`config.mk`:
```
export PLATFORM = ihp-sg13g2
export DESIGN_NAME = serial_add_sub
export DESIGN_NICKNAME = d
export VERILOG_FILES = /design/src/rtl/serial_add_sub.sv
export SDC_FILE = /design/constraint.sdc
export NUM_CORES = 1
export LEC_CHECK = 0
export BUFFER_PORTS_ARGS = -buffer_cell sg13g2_buf_2
export CORE_MARGIN = 18
export CORE_UTILIZATION = 39
export DETAILED_ROUTE_END_ITERATION = 7
export SETUP_SLACK_MARGIN = 0.3
export SLEW_MARGIN = 20
export SYNTH_ARGS = -nofsm -noshare
export SYNTH_HDL_FRONTEND = slang
export SYNTH_SLANG_ARGS = --single-unit
```
`constraint.sdc`:
```
create_clock -name clk -period 0.9 [get_ports clk]
set_input_delay 0.09 -clock clk [delete_from_list [all_inputs] [get_ports clk]]
set_output_delay 0.09 -clock clk [all_outputs]
set_load 0.01 [all_outputs]
```
`src/rtl/serial_add_sub.sv`:
```
// Bit-serial adder/subtractor: streams two latched operands LSB-first through one full_adder.
// Optional zero-result flag output enabled by defining SERIAL_ADD_SUB_ZERO_FLAG_EN.

module full_adder (
  input  logic a,
  input  logic b,
  input  logic cin,
  output logic sum_c,
  output logic cout_c
);

  assign sum_c  = a ^ b ^ cin;
  assign cout_c = (a & b) | (cin & (a ^ b));

endmodule

module serial_add_sub #(
  parameter int unsigned WIDTH = 4
) (
  input  logic             clk,
  input  logic             rst,
  input  logic             in_valid,
  output logic             in_ready,
  input  logic [WIDTH-1:0] a,
  input  logic [WIDTH-1:0] b,
  input  logic             sub,
  output logic             out_valid,
  input  logic             out_ready,
  output logic [WIDTH-1:0] result,
  output logic             cout,
  output logic             overflow
`ifdef SERIAL_ADD_SUB_ZERO_FLAG_EN
  ,
  output logic             zero
`endif
);

  localparam int unsigned CNT_W = (WIDTH > 1) ? $clog2(WIDTH) : 1;
  localparam logic [CNT_W-1:0] LAST_BIT = CNT_W'(WIDTH - 1);

  typedef enum logic [1:0] {
    IDLE = 2'd0,
    RUN  = 2'd1,
    DONE = 2'd2
  } state_t;

  state_t           state;
  logic [WIDTH-1:0] a_sh;
  logic [WIDTH-1:0] b_sh;
  logic             carry;
  logic [CNT_W-1:0] cnt;

  logic             fa_sum_c;
  logic             fa_cout_c;
  logic [WIDTH-1:0] result_nx_c;

  full_adder u_fa (
    .a      (a_sh[0]),
    .b      (b_sh[0]),
    .cin    (carry),
    .sum_c  (fa_sum_c),
    .cout_c (fa_cout_c)
  );

  // Sum bit enters at the MSB so bit i settles at result[i] after WIDTH shifts.
  assign result_nx_c = (result >> 1) | (WIDTH'(fa_sum_c) << (WIDTH - 1));

  always_ff @(posedge clk) begin
    if (rst) begin
      state     <= IDLE;
      in_ready  <= 1'b1;
      out_valid <= 1'b0;
      result    <= '0;
      cout      <= 1'b0;
      overflow  <= 1'b0;
      a_sh      <= '0;
      b_sh      <= '0;
      carry     <= 1'b0;
      cnt       <= '0;
`ifdef SERIAL_ADD_SUB_ZERO_FLAG_EN
      zero      <= 1'b0;
`endif
    end else begin
      case (state)
        IDLE: begin
          if (in_valid) begin
            // Subtraction becomes A + ~B + 1 via inverted B and carry-in of 1.
            a_sh     <= a;
            b_sh     <= b ^ {WIDTH{sub}};
            carry    <= sub;
            cnt      <= '0;
            in_ready <= 1'b0;
            state    <= RUN;
          end
        end
        RUN: begin
          a_sh   <= a_sh >> 1;
          b_sh   <= b_sh >> 1;
          result <= result_nx_c;
          carry  <= fa_cout_c;
          cnt    <= cnt + CNT_W'(1);
          if (cnt == LAST_BIT) begin
            overflow  <= carry ^ fa_cout_c;
            cout      <= fa_cout_c;
            out_valid <= 1'b1;
            state     <= DONE;
`ifdef SERIAL_ADD_SUB_ZERO_FLAG_EN
            zero      <= (result_nx_c == '0);
`endif
          end
        end
        DONE: begin
          if (out_ready) begin
            out_valid <= 1'b0;
            in_ready  <= 1'b1;
            state     <= IDLE;
          end
        end
        default: begin
          state     <= IDLE;
          in_ready  <= 1'b1;
          out_valid <= 1'b0;
        end
      endcase
    end
  end

endmodule

```
# == Yosys cells after proc, flatten, opt, wreduce, memory -nomap -nowiden ==
# Cells that the tools add are included.
# word_totals
regBits,21
latch_bits,0
mem_bits_rw,0
mem_bits_ro,0
inputBits,13
mem_count,0
# classes
add_sub_neg,1
n_mul,0
n_div,0
order_cmp,0
eq_ne,6
shifts,0
n_mux,18
n_bitwise,10
n_reduce_logical,7
# ops
cell,n
one-hot mux 4 bit (2 select lines),2
AND reduction 3 bit,3
2-to-1 mux 2 bit,4
2-to-1 mux 4 bit,2
inequality test 2 bit (second input constant),3
one-hot mux 1 bit (3 select lines),2
one-hot mux 2 bit (3 select lines),1
2-to-1 mux 1 bit,5
== test 2 bit (second input constant),2
bitwise OR 3 x 4 -> 4 bit,1
one-hot mux 2 bit (2 select lines),1
AND reduction 2 bit,2
XOR 4 bit,1
XOR 1 bit,3
adder 2 x 1 -> 2 bit (second input constant),1
AND 1 bit,2
== test 2 x 1 -> 1 bit (second input constant),1
logical NOT 2 bit,1
inverter 1 bit,2
one-hot mux 1 bit (2 select lines),1
nonzero test 2 bit,1
bitwise OR 1 bit,1

# == Depth between registers and ports, before layout ==
# Gate-level depths: netlist of run 1.
# depth
word_depth,4
ltp_mapped,5

# == Modules after synthesis ==
# Synthesis of run 1 repeated with hierarchy kept, for this count alone.
# unflattened
cells_unflattened,120
area_unflattened_um2,1992.2
# by_module_without_submodules
mod,instances,cells_each,area_per_inst_um2
serial_add_sub,1,115,1939.6
full_adder,1,5,52.6

# == Worst setup path before layout of run 1 ==
# No wires, ideal clock.
# synth_path
path_kind,register to register
startpoint,register state[0]
endpoint,register b_sh[0]
setup_ns,0.126
arrival_time_ns,0.705
required_ns,0.774
slack_ns,0.068
path_stages_with_launch,5
synth_period_minus_slack_ns,0.832
path_cell_list,dfrbpq_1 > o21ai_1 > buf_8 > a22oi_1 > a21oi_1
# synth_via
elab_chain_cells,3
# synth_lines
item,line_no,source
start: declaration,47,state_t state;
start signal: assignment,70,state <= IDLE;
start signal: assignment,93,state <= RUN;
start signal: assignment,106,state <= DONE;
== test 2 x 1 -> 1 bit or logical NOT 2 bit (tied branches),84,case (state)
nonzero test 2 bit (no line) or inequality test 2 bit (tied branches),--,
AND reduction 2 bit (no line),--,
end signal: assignment,89,b_sh <= b ^ {WIDTH{sub}};
end signal: assignment,98,b_sh <= b_sh >> 1;
end: declaration,49,logic [WIDTH-1:0] b_sh;
# Several ways; a longest one is shown, not always the timed one.
# A chain may end at the register's enable or synchronous reset.

# == Worst setup path after layout of run 1 ==
# Same ends and word-level chain as after synthesis.

==> impl_metrics.prom, run 1 <==
# TYPE chip_impl_metric gauge
chip_impl_metric{name="clkSlewWorstSetupHoldPaths",unit="ns"} 0.06
chip_impl_metric{name="critPathBufInv",unit=""} 3
chip_impl_metric{name="critical_path_required",unit="ns"} 0.98
chip_impl_metric{name="final_critical_path_required_period",unit="ns"} 0.869
chip_impl_metric{name="cts.path.max_buffers",unit=""} 2
chip_impl_metric{name="core.rowCount",unit=""} 18
chip_impl_metric{name="area_growth",unit="%"} 49.1
chip_impl_metric{name="synth_compound_area_share",unit="%"} 16.4
chip_impl_info{name="synth_top_area_cell",value="dfrbpq_1"} 1
chip_impl_info{name="critical_path_class",value="reg2reg"} 1
chip_impl_metric{name="yosys.cell_types.count",unit=""} 24
chip_impl_metric{name="cts_num_sinks",unit=""} 21
chip_impl_metric{name="nFillCells",unit=""} 262
chip_impl_metric{name="clk-insertion-delay-late",unit="ns"} 0.21
chip_impl_metric{name="leakage",unit="nW"} 135
chip_impl_info{name="yosysMostFrequentCell",value="dfrbpq_1"} 1
chip_impl_metric{name="overall_via_count_from_detail_route",unit=""} 969
chip_impl_info{name="largest_family_of_logic_cells_by_synthesized_area",value="simple AND/OR/NAND/NOR gates"} 1
chip_impl_metric{name="nets",unit=""} 201
chip_impl_metric{name="drc",unit=""} 0
chip_impl_metric{name="critPathMaxFanout",unit=""} 6
chip_impl_metric{name="synthCells",unit=""} 110
chip_impl_metric{name="metal3_length",unit="um"} 1490
chip_impl_metric{name="drv_fanout",unit=""} 0
chip_impl_metric{name="worst-slew-pin-transition",unit="ns"} 0.153
chip_impl_metric{name="yosys-mux-area-fraction",unit="%"} 0
chip_impl_metric{name="post_synth_xor_area_fraction",unit="%"} 4.67
chip_impl_metric{name="fin_crit_sh",unit="%"} 96.6
chip_impl_info{name="slowest_stage",value="dfrbpq_2"} 1
chip_impl_info{name="cpMostUsedCell",value="buf_8"} 1
chip_impl_metric{name="portion_of_the_post_synthesis_area_used_by_sequential_elements",unit="%"} 55.2
chip_impl_metric{name="die_h",unit="um"} 105
chip_impl_info{name="grt_setup_unrepaired",value="true"} 1
chip_impl_metric{name="io_pins",unit=""} 21
chip_impl_metric{name="syn-cell-area",unit="mm^2"} 0.00187
chip_impl_metric{name="tapcell.inserted",unit=""} 0
chip_impl_metric{name="ys_seq_elements",unit=""} 21
chip_impl_info{name="timing.critical_path.from_type",value="register"} 1
chip_impl_metric{name="critical_path.max_stage_delay",unit="ns"} 0.23
chip_impl_metric{name="slew_headroom",unit="%"} 93.9
chip_impl_metric{name="grt_first_pass_wirelength",unit="um"} 6120
chip_impl_metric{name="dpl.cell_count",unit=""} 155
chip_impl_metric{name="max-vdd-ir-drop",unit="mV"} 6.19
chip_impl_metric{name="synth_largest_type_area_fraction",unit="%"} 55.2
chip_impl_metric{name="wire_length_on_metal2",unit="um"} 2330
chip_impl_metric{name="grt_pass1_vias",unit=""} 998
chip_impl_metric{name="route.metal4.wl",unit="um"} 128
chip_impl_metric{name="yosys_warnings",unit=""} 1
chip_impl_metric{name="whs",unit="ns"} 0.0577
chip_impl_metric{name="regToRegSetupSlack",unit="ns"} 0.03
chip_impl_info{name="ys_top_cells_by_count",value="dfrbpq_1, nand2_1, a21oi_1"} 1
chip_impl_metric{name="worst-endpoint-arrival",unit="ns"} 0.95
chip_impl_metric{name="dpl.hpwl",unit="um"} 2490
chip_impl_metric{name="placeableCoreArea",unit="mm^2"} 0.00467
chip_impl_info{name="tritoncts_clock_tree",value="built"} 1
chip_impl_metric{name="final-setup-viol-count",unit=""} 0
chip_impl_info{name="critical_path.endpoint_type",value="register"} 1
chip_impl_metric{name="initial_core_util",unit="%"} 39.9
chip_impl_metric{name="place_congestion",unit=""} 0.474
chip_impl_metric{name="grt_overflow_total",unit=""} 0
chip_impl_metric{name="hold_viol",unit=""} 0
chip_impl_metric{name="diodes",unit=""} 0
chip_impl_metric{name="final_max_slew_viol_count",unit=""} 0
chip_impl_metric{name="grt_util_all_layers",unit="%"} 5.23
chip_impl_metric{name="max_clock_freq",unit="MHz"} 1150
chip_impl_metric{name="synth_area_per_cell",unit="um^2"} 17.0
chip_impl_metric{name="cts_htree_levels",unit=""} 2
chip_impl_info{name="status",value="complete, no violations"} 1
chip_impl_info{name="min-delay-path-class",value="in2reg"} 1
chip_impl_metric{name="cts_inserted_buffers",unit=""} 5
chip_impl_info{name="yosys-top-cells-area",value="dfrbpq_1, a21oi_1, nand2_1"} 1
chip_impl_metric{name="max_cap_viol_count",unit=""} 0
chip_impl_metric{name="port-buffer-count",unit=""} 20
chip_impl_metric{name="grt_start_max_net_pins",unit=""} 9
chip_impl_info{name="clock-root-buffer",value="buf_2"} 1
chip_impl_metric{name="drt-total-wl",unit="um"} 3940
chip_impl_metric{name="design.die.area",unit="mm^2"} 0.0111
chip_impl_metric{name="antenna_left",unit=""} 0
chip_impl_metric{name="synthSimpleGateAreaFrac",unit="%"} 19.1
chip_impl_info{name="path_delay_family",value="buffers and inverters"} 1
chip_impl_metric{name="routedWlPerCell",unit="um"} 20.9
chip_impl_metric{name="average_via_count_per_standard_cell",unit=""} 5.13
chip_impl_metric{name="powerDensity",unit="mW/mm^2"} 683
chip_impl_metric{name="drive_above_1_share",unit="%"} 38.6
chip_impl_metric{name="layout.cells.non_filler",unit=""} 189
chip_impl_metric{name="width_of_the_chip",unit="um"} 105
chip_impl_metric{name="grt_antenna_before_repair",unit=""} 0
chip_impl_info{name="yosys_most_used_dff",value="dfrbpq_1"} 1
chip_impl_info{name="critical_path.cell_chain",value="nor2b_2 > buf_2 > buf_8 > buf_8 > a22oi_1 > a21oi_1"} 1
chip_impl_metric{name="detail_route.iter0.violations",unit=""} 40
chip_impl_metric{name="first_pass_iters",unit=""} 4
chip_impl_metric{name="clock_skew",unit="ns"} 0.00487
## kinds of logic after synthesis
family	after synthesis
other	1
AO/OA/AOI/OAI	30
buffers and inverters	10
XOR/XNOR	6
AND/OR/NAND/NOR	42
flip-flops	21
## cells in the final DEF (no fill, tap or decap), drive strengths merged
cell type and n:
buf 60, tiehi 21, dfrbpq 21, nand2 17
a21oi 14, inv 9, nor2 9, a22oi 7
o21ai 5, nand2b 5, xor2 4, a221oi 4
nor2b 3, nor3 3, or2 2, xnor2 2
and3 1, nand3 1, nand3b 1
## where the power goes
group          switching (mW)  total, mW  internal, mW
logic                   0.110      0.229         0.119
clock network           0.215      0.336         0.121
registers              0.0272       1.33          1.31
total                   0.352       1.90          1.55
## stage by stage
step                setup TNS (ns)  setup slack [ns]  cell area [um^2]  power, mW  util, %
CTS                              0            0.0850              2550       1.88     54.5
global route                -0.163           -0.0415              2780       1.98     59.6
detailed placement               0            0.0118              2260       1.51     48.3
global placement                 0            0.0503              2260       1.51     48.3
finish                           0            0.0306              2780       1.90     59.6
floorplan                        0            0.0943              2050       1.46        -
## registers in the layout (all words and copies together), names as in the netlist
signal	count
out_valid	1
result	4
overflow	1
b_sh	4
in_ready	1
a_sh	4
cout	1
carry	1
cnt	2
state	2
## tightest hold or removal path: stages
cell and delay, ns:
buf_2 0.06, nand2_1 0.03, a221oi_1 0.05
## worst paths after layout
check,start,cells past startpoint,end
max,state[0],6,b_sh[0]
min,a[0],3,a_sh[0]
min reg2reg,a_sh[2],2,a_sh[2]
max reg2reg,state[0],6,b_sh[0]
## final cells by class
class	count	area (um^2)	share of cell area, %
Timing Repair Buffer	55	637	22.9
Sequential cell	21	1050	37.6
Clock inverter	3	16.3	0.587
Tie cell	21	152	5.48
Clock buffer	5	45.4	1.63
Multi-Input combinational cell	78	851	30.6
Inverter	6	34.5	1.24
## metal layers
layer | vias to the layer above | share of wire (%) | global-route usage (%)
Metal2 | 420 | 59 | 14.7
Metal4 | 0 | 3.2 | 0
Metal1 | 529 | - | -
Metal3 | 20 | 38 | 7.25
Metal5 | - | 0 | 0
## what timing repair did
item | 4_1_cts | 5_1_grt
resized for setup | 13 | 27
pin swaps | 6 | 5
setup buffers | 18 | 8
hold buffers | 0 | 0
endpoints found under the setup margin | 28 | 29
Note: power is estimated with default switching activity, not from simulation.
==> run 2, diff against run 1 <==
RECOVER_POWER = 25   (was not set)
==> run 2 against run 1 <==
Against the previous run: via count is the same; worst setup slack is essentially flat; total power is essentially flat; sequential power is essentially flat; clock power hardly changed; sequential cell count is the same; highest routed layer unchanged.
==> impl_metrics.prom, run 2 (same netlist as run 1, synthesis figures left out) <==
# TYPE chip_impl_metric gauge
chip_impl_metric{name="fin_crit_sh",unit="%"} 96.6
chip_impl_metric{name="slew_headroom",unit="%"} 93.9
chip_impl_metric{name="tapcell.inserted",unit=""} 0
chip_impl_info{name="min-delay-path-class",value="in2reg"} 1
chip_impl_metric{name="grt_overflow_total",unit=""} 0
chip_impl_metric{name="first_pass_iters",unit=""} 4
chip_impl_metric{name="grt_start_max_net_pins",unit=""} 9
chip_impl_metric{name="whs_path_depth",unit=""} 3
chip_impl_info{name="clock-root-buffer",value="buf_2"} 1
chip_impl_metric{name="critPathBufInv",unit=""} 3
chip_impl_metric{name="clk-insertion-delay-late",unit="ns"} 0.21
chip_impl_metric{name="hold_viol",unit=""} 0
chip_impl_metric{name="drc",unit=""} 0
chip_impl_metric{name="clock_skew",unit="ns"} 0.00585
chip_impl_metric{name="leakage",unit="nW"} 135
chip_impl_metric{name="final-seq-area",unit="mm^2"} 0.00104
chip_impl_metric{name="clkSlewWorstSetupHoldPaths",unit="ns"} 0.06
chip_impl_info{name="largestRegisters",value="a_sh (4), b_sh (4), result (4)"} 1
chip_impl_info{name="critical_path.cell_chain",value="nor2b_2 > buf_2 > buf_8 > buf_8 > a22oi_1 > a21oi_1"} 1
chip_impl_metric{name="critical_path.max_stage_delay",unit="ns"} 0.23
chip_impl_info{name="cpMostUsedCell",value="buf_8"} 1
chip_impl_metric{name="place_congestion",unit=""} 0.474
chip_impl_metric{name="grt_antenna_before_repair",unit=""} 0
chip_impl_metric{name="average_via_count_per_standard_cell",unit=""} 5.13
chip_impl_metric{name="worstSetupPathDepth",unit=""} 6
chip_impl_metric{name="io_pins",unit=""} 21
chip_impl_info{name="worst_min_path_start",value="a[0]"} 1
chip_impl_info{name="path_delay_family",value="buffers and inverters"} 1
chip_impl_metric{name="metal3_length",unit="um"} 1490
chip_impl_metric{name="overall_via_count_from_detail_route",unit=""} 969
chip_impl_info{name="mostFrequentLayoutCell",value="buf_2"} 1
chip_impl_metric{name="route.metal4.wl",unit="um"} 128
chip_impl_metric{name="core.rowCount",unit=""} 18
chip_impl_metric{name="reg2regPathDepth",unit=""} 6
chip_impl_metric{name="cts_num_sinks",unit=""} 21
chip_impl_metric{name="drv_fanout",unit=""} 0
chip_impl_metric{name="final_critical_path_required_period",unit="ns"} 0.869
chip_impl_metric{name="grt_first_pass_wirelength",unit="um"} 6120
chip_impl_metric{name="worst-slew-pin-transition",unit="ns"} 0.153
chip_impl_metric{name="grt_util_all_layers",unit="%"} 5.23
chip_impl_metric{name="cts_inserted_buffers",unit=""} 5
chip_impl_info{name="crit-reg2reg-launch",value="state[0]"} 1
chip_impl_metric{name="design.die.area",unit="mm^2"} 0.0111
chip_impl_metric{name="drt-total-wl",unit="um"} 3950
chip_impl_info{name="timing.critical_path.from_type",value="register"} 1
chip_impl_metric{name="multiInputGateArea",unit="um^2"} 851
chip_impl_metric{name="max_clock_freq",unit="MHz"} 1150
chip_impl_metric{name="grt_pass1_vias",unit=""} 998
chip_impl_info{name="critical_path_class",value="reg2reg"} 1
chip_impl_metric{name="dpl.hpwl",unit="um"} 2490
chip_impl_metric{name="max_cap_viol_count",unit=""} 0
chip_impl_info{name="hold_path_end",value="a_sh[0]"} 1
chip_impl_metric{name="initial_core_util",unit="%"} 39.9
chip_impl_metric{name="diodes",unit=""} 0
chip_impl_metric{name="critical_path_required",unit="ns"} 0.98
chip_impl_metric{name="die_h",unit="um"} 105
chip_impl_metric{name="width_of_the_chip",unit="um"} 105
chip_impl_metric{name="nets",unit=""} 201
chip_impl_info{name="grt_setup_unrepaired",value="true"} 1
chip_impl_metric{name="nFillCells",unit=""} 264
chip_impl_info{name="timing.rr.end",value="b_sh[0]"} 1
chip_impl_metric{name="regToRegSetupSlack",unit="ns"} 0.03
chip_impl_metric{name="fin_total_pwr",unit="mW"} 1.90
chip_impl_metric{name="drive_above_1_share",unit="%"} 36.0
chip_impl_metric{name="powerDensity",unit="mW/mm^2"} 685
chip_impl_metric{name="routedWlPerCell",unit="um"} 20.9
chip_impl_metric{name="cts_htree_levels",unit=""} 2
chip_impl_info{name="tritoncts_clock_tree",value="built"} 1
chip_impl_metric{name="placeableCoreArea",unit="mm^2"} 0.00467
chip_impl_info{name="layout.cells.most_common_list",value="buf_2, buf_1, tiehi"} 1
chip_impl_metric{name="critPathMaxFanout",unit=""} 6
chip_impl_metric{name="final-setup-viol-count",unit=""} 0
chip_impl_info{name="critical_path.endpoint_type",value="register"} 1
chip_impl_metric{name="post-route-util",unit="%"} 59.4
chip_impl_metric{name="final_max_slew_viol_count",unit=""} 0
chip_impl_metric{name="port-buffer-count",unit=""} 20
chip_impl_metric{name="cts.path.max_buffers",unit=""} 2
chip_impl_metric{name="detail_route.iter0.violations",unit=""} 40
chip_impl_metric{name="area_growth",unit="%"} 48.6
chip_impl_metric{name="max-vdd-ir-drop",unit="mV"} 6.19
chip_impl_metric{name="worst-endpoint-arrival",unit="ns"} 0.95
chip_impl_info{name="slowest_stage",value="dfrbpq_2"} 1
chip_impl_metric{name="wire_length_on_metal2",unit="um"} 2330
chip_impl_metric{name="antenna_left",unit=""} 0
chip_impl_metric{name="cts_hold_buf",unit=""} 0
chip_impl_info{name="status",value="complete, no violations"} 1
==> run 2: cell count changes in the layout (fill, tap and decap cells not counted) <==
cell | previous run | this run
dfrbpq_2 | 9 | 5
buf_1 | 22 | 23
buf_2 | 26 | 25
dfrbpq_1 | 12 | 16
==> run 2: what timing repair did <==
| action | CTS | global route |
|---|---|---|
| setup endpoints to repair | 28 | 29 |
| setup buffers | 18 | 8 |
| pin swaps | 6 | 5 |
| resized for setup | 13 | 27 |
==> run 2: layout make-up <==
class                      instances  area share [%]
clock inverter                     3           0.589
timing repair buffer              55            22.9
multi-input combinational         78            30.7
sequential                        21            37.4
inverter                           6            1.24
clock buffer                       5            1.64
tie                               21            5.50
==> run 2: routing by layer <==
layer / share of wire [%] / track usage [%]
Metal5: 0 / 0
Metal4: 3.2 / 0
Metal3: 38 / 7.25
Metal2: 59 / 14.7
==> run 2: report_power, final <==
group / switching (mW) / internal [mW]
clock network: 0.216 / 0.121
registers: 0.0272 / 1.31
logic: 0.110 / 0.119
total: 0.353 / 1.55
==> run 2: tightest hold or removal path, cell delays in order <==
cell and delay, ns:
buf_2 0.06, nand2_1 0.03, a221oi_1 0.05
==> run 2: how the worst max path moves through the flow <==
stage / from / end / slack, ns
after CTS: state[0] / a_sh[2] / 0.09
after floorplan: state[0] / cout / 0.09
after global routing: state[0] / out_valid / -0.04
final: state[0] / b_sh[0] / 0.03
after detailed placement: state[0] / overflow / 0.01
after global placement: state[0] / a_sh[2] / 0.05
==> run 2: through the flow <==
step	cell area, um^2	hold slack [ns]	TNS (ns)	setup slack, ns	instances
2_1_floorplan	2050	0.183	0	0.0943	130
3_3_place_gp	2260	0.270	0	0.0503	155
3_5_place_dp	2260	0.273	0	0.0118	155
4_1_cts	2550	0.0384	0	0.0850	181
5_1_grt	2770	0.0265	-0.163	-0.0415	189
6_report	2770	0.0577	0	0.0306	189
